==> src/rtl/branch_select_unit_if.sv <==
// Purpose: flag/control bundle between the control unit and the next-PC
//          source selector, plus the resulting PC-mux select.
// Signals:
//   Carry    - ALU carry flag
//   BCD      - ALU BCD-adjust/condition flag
//   BrFlag   - branch enable from the control unit
//   PCUpdate - 3-bit PC-update class code
//   PCSel    - 2-bit PC mux select (00 seq, 01 branch, 10 reg/jump, 11 hold)
//   Taken    - 1 when PCSel is non-sequential
// Modports: master = control/datapath side, slave = branch_select_unit.
interface branch_select_unit_if;
  localparam int unsigned CODE_W = 3;
  localparam int unsigned SEL_W  = 2;

  logic              Carry;
  logic              BCD;
  logic              BrFlag;
  logic [CODE_W-1:0] PCUpdate;
  logic [SEL_W-1:0]  PCSel;
  logic              Taken;

  modport master (
    output Carry,
    output BCD,
    output BrFlag,
    output PCUpdate,
    input  PCSel,
    input  Taken
  );

  modport slave (
    input  Carry,
    input  BCD,
    input  BrFlag,
    input  PCUpdate,
    output PCSel,
    output Taken
  );
endinterface

==> src/rtl/branch_select_unit.sv <==
// Purpose: next-PC source selector for the KGP-RISC datapath. Decodes the
//          PC-update class code with the branch enable and ALU flags into the
//          PC mux select.
// Ports:
//   clk   - system clock, rising edge
//   rst_n - asynchronous active-low reset (unused when REGISTERED = 0)
//   bus   - slave side of branch_select_unit_if (flags in, PCSel/Taken out)
// Parameters:
//   REGISTERED - 1: PCSel/Taken registered, 1-cycle latency
//                0: PCSel/Taken driven straight from the decode
module branch_select_unit #(
  parameter bit REGISTERED = 1'b1
) (
  input  logic                     clk,
  input  logic                     rst_n,
  branch_select_unit_if.slave      bus
);

  localparam int unsigned CODE_W = 3;
  localparam int unsigned SEL_W  = 2;

  localparam logic [CODE_W-1:0] CODE_SEQ   = 3'b000;
  localparam logic [CODE_W-1:0] CODE_BR    = 3'b001;
  localparam logic [CODE_W-1:0] CODE_BRC   = 3'b010;
  localparam logic [CODE_W-1:0] CODE_JREG  = 3'b011;
  localparam logic [CODE_W-1:0] CODE_HOLD  = 3'b100;

  localparam logic [SEL_W-1:0] SEL_SEQ    = 2'b00;
  localparam logic [SEL_W-1:0] SEL_BRANCH = 2'b01;
  localparam logic [SEL_W-1:0] SEL_JUMP   = 2'b10;
  localparam logic [SEL_W-1:0] SEL_HOLD   = 2'b11;

  logic [SEL_W-1:0] sel_next_c;
  logic             taken_next_c;
  logic             bcd_unused_c;

  // BCD participates in no current PC-update code; kept on the bus for
  // future conditional-branch encodings.
  assign bcd_unused_c = bus.BCD;

  // Next-PC source decode; reserved or unknown codes fall to sequential.
  always_comb begin
    sel_next_c = SEL_SEQ;
    case (bus.PCUpdate)
      CODE_SEQ:  sel_next_c = SEL_SEQ;
      CODE_BR:   sel_next_c = bus.BrFlag ? SEL_BRANCH : SEL_SEQ;
      CODE_BRC:  sel_next_c = (bus.BrFlag && bus.Carry) ? SEL_BRANCH : SEL_SEQ;
      CODE_JREG: sel_next_c = bus.BrFlag ? SEL_JUMP : SEL_SEQ;
      CODE_HOLD: sel_next_c = SEL_HOLD;
      default:   sel_next_c = SEL_SEQ;
    endcase
  end

  assign taken_next_c = (sel_next_c != SEL_SEQ);

  generate
    if (REGISTERED) begin : g_reg
      logic [SEL_W-1:0] pc_sel_q;
      logic             taken_q;

      // Output registers; reset clears them asynchronously and discards
      // whatever decode was pending.
      always_ff @(posedge clk or negedge rst_n) begin
        if (!rst_n) begin
          pc_sel_q <= SEL_SEQ;
          taken_q  <= 1'b0;
        end else begin
          pc_sel_q <= sel_next_c;
          taken_q  <= taken_next_c;
        end
      end

      assign bus.PCSel = pc_sel_q;
      assign bus.Taken = taken_q;
    end else begin : g_comb
      assign bus.PCSel = sel_next_c;
      assign bus.Taken = taken_next_c;
    end
  endgenerate

endmodule

==> src/flat_wrapper.sv <==
// flat-port wrapper written by rule: the top's interface ports become plain ports
module branch_select_unit_flat 
#(
  parameter bit REGISTERED = 1'b1
)
  (clk, rst_n, bus_Carry, bus_BCD, bus_BrFlag, bus_PCUpdate, bus_PCSel, bus_Taken);
  branch_select_unit_if bus_i ();
  input  logic clk;
  input  logic rst_n;
  input wire logic [$bits(bus_i.Carry)-1:0] bus_Carry;
  input wire logic [$bits(bus_i.BCD)-1:0] bus_BCD;
  input wire logic [$bits(bus_i.BrFlag)-1:0] bus_BrFlag;
  input wire logic [$bits(bus_i.PCUpdate)-1:0] bus_PCUpdate;
  output wire logic [$bits(bus_i.PCSel)-1:0] bus_PCSel;
  output wire logic [$bits(bus_i.Taken)-1:0] bus_Taken;
  assign bus_i.Carry = bus_Carry;
  assign bus_i.BCD = bus_BCD;
  assign bus_i.BrFlag = bus_BrFlag;
  assign bus_i.PCUpdate = bus_PCUpdate;
  assign bus_PCSel = bus_i.PCSel;
  assign bus_Taken = bus_i.Taken;
  branch_select_unit #(.REGISTERED(REGISTERED)) u_core (.clk(clk), .rst_n(rst_n), .bus(bus_i));
endmodule
==> config.mk <==
export PLATFORM = ihp-sg13g2
export DESIGN_NAME = branch_select_unit_flat
export DESIGN_NICKNAME = d
export VERILOG_FILES = /design/src/rtl/branch_select_unit_if.sv /design/src/rtl/branch_select_unit.sv /design/src/flat_wrapper.sv
export SDC_FILE = /design/constraint.sdc
export NUM_CORES = 1
export LEC_CHECK = 0
export ABC_AREA = 1
export BUFFER_PORTS_ARGS = -buffer_cell sg13g2_buf_2
export CORE_AREA = 25 25 88 91
export DETAILED_ROUTE_END_ITERATION = 10
export DIE_AREA = 0 0 113 116
export PLACE_DENSITY_LB_ADDON = 0.3
export SLEW_MARGIN = 0
export SYNTH_ARGS = -nofsm -noshare
export SYNTH_HDL_FRONTEND = slang
export SYNTH_SLANG_ARGS = --single-unit
==> constraint.sdc <==
create_clock -name clk -period 0.93 [get_ports clk]
set_input_delay 0.093 -clock clk [delete_from_list [all_inputs] [get_ports clk]]
set_output_delay 0.093 -clock clk [all_outputs]
set_load 0.01 [all_outputs]
# Yosys cells after proc, flatten, opt, wreduce, memory -nomap -nowiden
# Cells that the tools add are included.
# totals
regBits	3
out_inout_bits	3
# classes
n_reduce_logical	2
n_eq_ne	4
n_mux	4
# op_table
cell	n
$pmux 2 s4	1
$eq 3x2->1 const B	2
$eq 3x1->1 const B	1
$eq 3x3->1 const B	1
$mux 1	2
$mux 2	1
$reduce_bool 2->1	1
$logic_and 1x1->1	1

# Logic depth before layout (Yosys ltp)
# depth
depth_word	4
mapped_depth	5

# Least setup slack after synthesis
# No wires, ideal clock.
# synth_path
path_type	input-to-reg
startpoint	input port bus_PCUpdate[2]
endpoint	register u_core.g_reg.taken_q (netlist: u_core.bus.Taken)
arrival_ns	0.302
cell_stages	5
path_buffers	0
setup_slack_ns	0.512
required_ns	0.814
path_cell_list	inv_4 nand2_2 nor2_1 nor2_2 nand2_2
# synth_between
elab_chain_cells	3
word_cells_on_any_way	6
cone_classes	eq/ne (4); mux (1); reduce/logical (1)
# synth_rtl
item	line	rtl
from (decl)	flat_wrapper.sv:13	input wire logic [$bits(bus_i.PCUpdate)-1:0] bus_PCUpdate;
$eq 3x3->1 (tied with other cells)	branch_select_unit.sv:44	case (bus.PCUpdate)
$pmux 2 s4 *	branch_select_unit.sv:44	
$reduce_bool 2->1 *	branch_select_unit.sv:54	assign taken_next_c = (sel_next_c != SEL_SEQ);
named net u_core.taken_next_c	branch_select_unit.sv:34	logic taken_next_c;
to (signal assigned)	branch_select_unit.sv:69	taken_q <= taken_next_c;
to (decl)	branch_select_unit.sv:59	logic taken_q;
# Mark *: on every way through the listed nets, which the timed path passes. The rest lies on a longest branch.

# Worst setup path after layout
# layout_path
startpoint	register u_core.g_reg.taken_q (netlist: u_core.bus.Taken)
endpoint	output port bus_Taken
# layout_lines
item	line	rtl
to (decl)	flat_wrapper.sv:15	output wire logic [$bits(bus_i.Taken)-1:0] bus_Taken;
# No word-level cell between the ends.

==> results by group <==
GRT
  – Vias in the first global route: 170
  – Antenna violations before repair: 0
  – First-pass GRT wire length: 1140 um
  – Total track usage: 0.947%
  – Largest net degree at the start of global routing: 5
  – Grt ovf: 0

Floorplanning
  – Chip Width: ~110 um
  – Row count: 17
  – DIE AREA: 13100 um2
  – Core ar.: around 4000 um2
  – N_taps: 0
  – Starting density of the core: 7.69%
  – Io pins: 11
  – Die Y: 116 um

Logic synthesis
  – Cell Area, Synth: 308 um2
  – Ranking of synthesized cells by area: dfrbpq_1 48%, nand2_2 18%, nor2_2 14%, inv_1 7.1%, nor3_2 5.3%
  – Synth top area share: 47.6%
  – Post-synth net total: 28
  – Post-synthesis cell count: 20
  – Post-synth top area cell: dfrbpq_1
  – Ys Warns: 1
  – Cell variety after synth: 7
  – Post-synthesis sequential area ratio: 47.6%
  – Avg Synthesized Cell Area: 15.4 um2
  – #FFs+latches synth: 3

Setup path
  – Critical Path Sink: bus_Taken
  – Critical path origin: u_core.bus.Taken
  – CP Data Required Time: roughly 0.84 ns
  – Startpoint type of the worst setup path: register
  – Cell breakdown of the critical path: buf_2
  – CP top delay family: flip-flops
  – Worst Path Class, Setup: register to output pin
  – Slowest stage cell, crit path: dfrbpq_1
  – WP depth: 1
  – WP buf/inv: 1
  – Setup crit end kind: output pin
  – Arr. time, crit path: 0.39 ns
  – Max FO, Critical Path: 1
  – Slowest stage delay, CP: 0.17 ns

STA
  – RSZ-0062 raised after global routing: no
  – Slew of the pin with the lowest slew margin: 0.101 ns
  – Setup-failing EPs final: 0
  – Final Cycle Share: 51.6%
  – Fin. Hold Viols: 0
  – Pins over their fanout limit: 0
  – Rel. slew slack: 96.0%
  – Max-slew violations: 0
  – Post-layout minimum cycle time: 0.480 ns
  – Fmax: 2.08 GHz
  – Fin Setup TNS: 0 ns

Power and ir drop
  – Switching Fraction: approximately a fifth
  – Leak: 223 nW
  – Combinational share of power: a little under an eighth
  – Internal: 0.270 mW
  – Worst VDD drop: 0.401 mV
  – Power share of the sequential group: 55.9%
  – Clk pwr share: 32.4%
  – Power per cell area: 789 nW/um2
  – Net switching power: 0.0635 mW

Place
  – Port bufs: 9
  – Post-DP HPWL: between 500 and 600 um
  – Dpl cells: 29
  – GPL Wtd Cong: 0.490

CTS
  – Worst-path clk slew: 0.03 ns
  – Clk root buf: buf_2
  – # hold bufs at CTS: 0
  – Depth of the CTS H-tree: 1
  – PostCTS Resize Cnt: 0
  – Setup bufs post-CTS: 0
  – CTS Buf Count: 3
  – CTS Sinks: 3
  – CTS tree: built
  – CTS max path bufs: 2

Cells and area
  – Post-layout util: about a tenth
  – Commonest non-fill, non-tap cell in the layout: buf_2
  – Nets: 42
  – Final Non-Filler Cells: 33
  – Ant. Diodes: 0
  – Area Growth Syn to Fin: 37.1%
  – Share of layout cells above drive strength 1: 69.7%
  – Commonest cells after routing, fill and taps aside: 12 x buf_2, 5 x inv_1, 5 x nand2_2, 4 x nor2_2, 3 x dfrbpq_1

Routing
  – Vias: 141
  – Routed Antenna Nets: 0
  – Via density: 4.27
  – Total Wirelength: approximately 680 um
  – 1st-pass router iterations: 3
  – Average wire per standard cell: 20.7 um
  – Remaining routing DRC violations: 0
  – Initial DRC Count: 15

Run status
  – Status: completed

Worst hold path
  – Hold Path Class: primary input to async pin

Run
  – Max_cap viols: 0
==> how the worst min path moves through the flow <==
stage,to,from,slack (ns),cells past startpoint
floorplan,u_core.bus.PCSel[0],rst_n,0.19,0
global placement,u_core.bus.PCSel[1],rst_n,0.28,1
detailed placement,u_core.bus.PCSel[1],rst_n,0.28,1
CTS,u_core.bus.Taken,rst_n,0.14,1
global route,u_core.bus.Taken,rst_n,0.13,1
finish,u_core.bus.PCSel[1],rst_n,0.14,1
==> layout make-up <==
class,count,area (um2)
clock buffers,3,27.2
clock inverters,1,5.44
repair buffers,9,81.6
multi-input cells,12,129
flip-flops and latches,3,147
fillers,320,3590
inverters,5,32.7
==> state kept, by name, indices dropped and copies added (netlist names) <==
| signal | flops |
|---|---|
| u_core.bus.Taken | 1 |
| u_core.bus.PCSel | 2 |
==> metal layers <==
metal	up-vias	wire (um)	track usage, %
Metal5	-	0	0
Metal2	57	290	2.00
Metal1	84	-	-
Metal4	0	0	0
Metal3	0	393	1.79
==> per-stage QoR <==
| stage | cell area (um2) | hold WS (ns) | setup slack, ns | power, mW |
|---|---|---|---|---|
| floorplan | 308 | 0.190 | 0.512 | 0.206 |
| global placement | 390 | 0.280 | 0.409 | 0.228 |
| detailed placement | 390 | 0.280 | 0.410 | 0.228 |
| CTS | 423 | 0.136 | 0.443 | 0.339 |
| global route | 423 | 0.128 | 0.417 | 0.357 |
| finish | 423 | 0.138 | 0.450 | 0.334 |
==> power by group through the flow <==
| stage | sequential (mW) | clock, mW | combinational (mW) |
|---|---|---|---|
| after detailed placement | 0.188 | 0 | 0.0403 |
| after global placement | 0.188 | 0 | 0.0402 |
| after global routing | 0.187 | 0.125 | 0.0446 |
| after CTS | 0.186 | 0.112 | 0.0403 |
| final | 0.186 | 0.108 | 0.0392 |
| after floorplan | 0.190 | 0 | 0.0159 |
==> cell families (layout without fill, tap and decap cells) <==
kind of cell | Yosys count | in the layout | share of synthesized area [%]
buf+inv | 5 | 18 | 10.6
simple gates | 12 | 12 | 41.8
flops | 3 | 3 | 47.6
==> Yosys cell counts (all sizes together) <==
| cell type | n |
|---|---|
| nor3 | 1 |
| inv | 5 |
| dfrbpq | 3 |
| nand2 | 5 |
| nor2 | 6 |
Note: power is estimated with default switching activity, not from simulation.
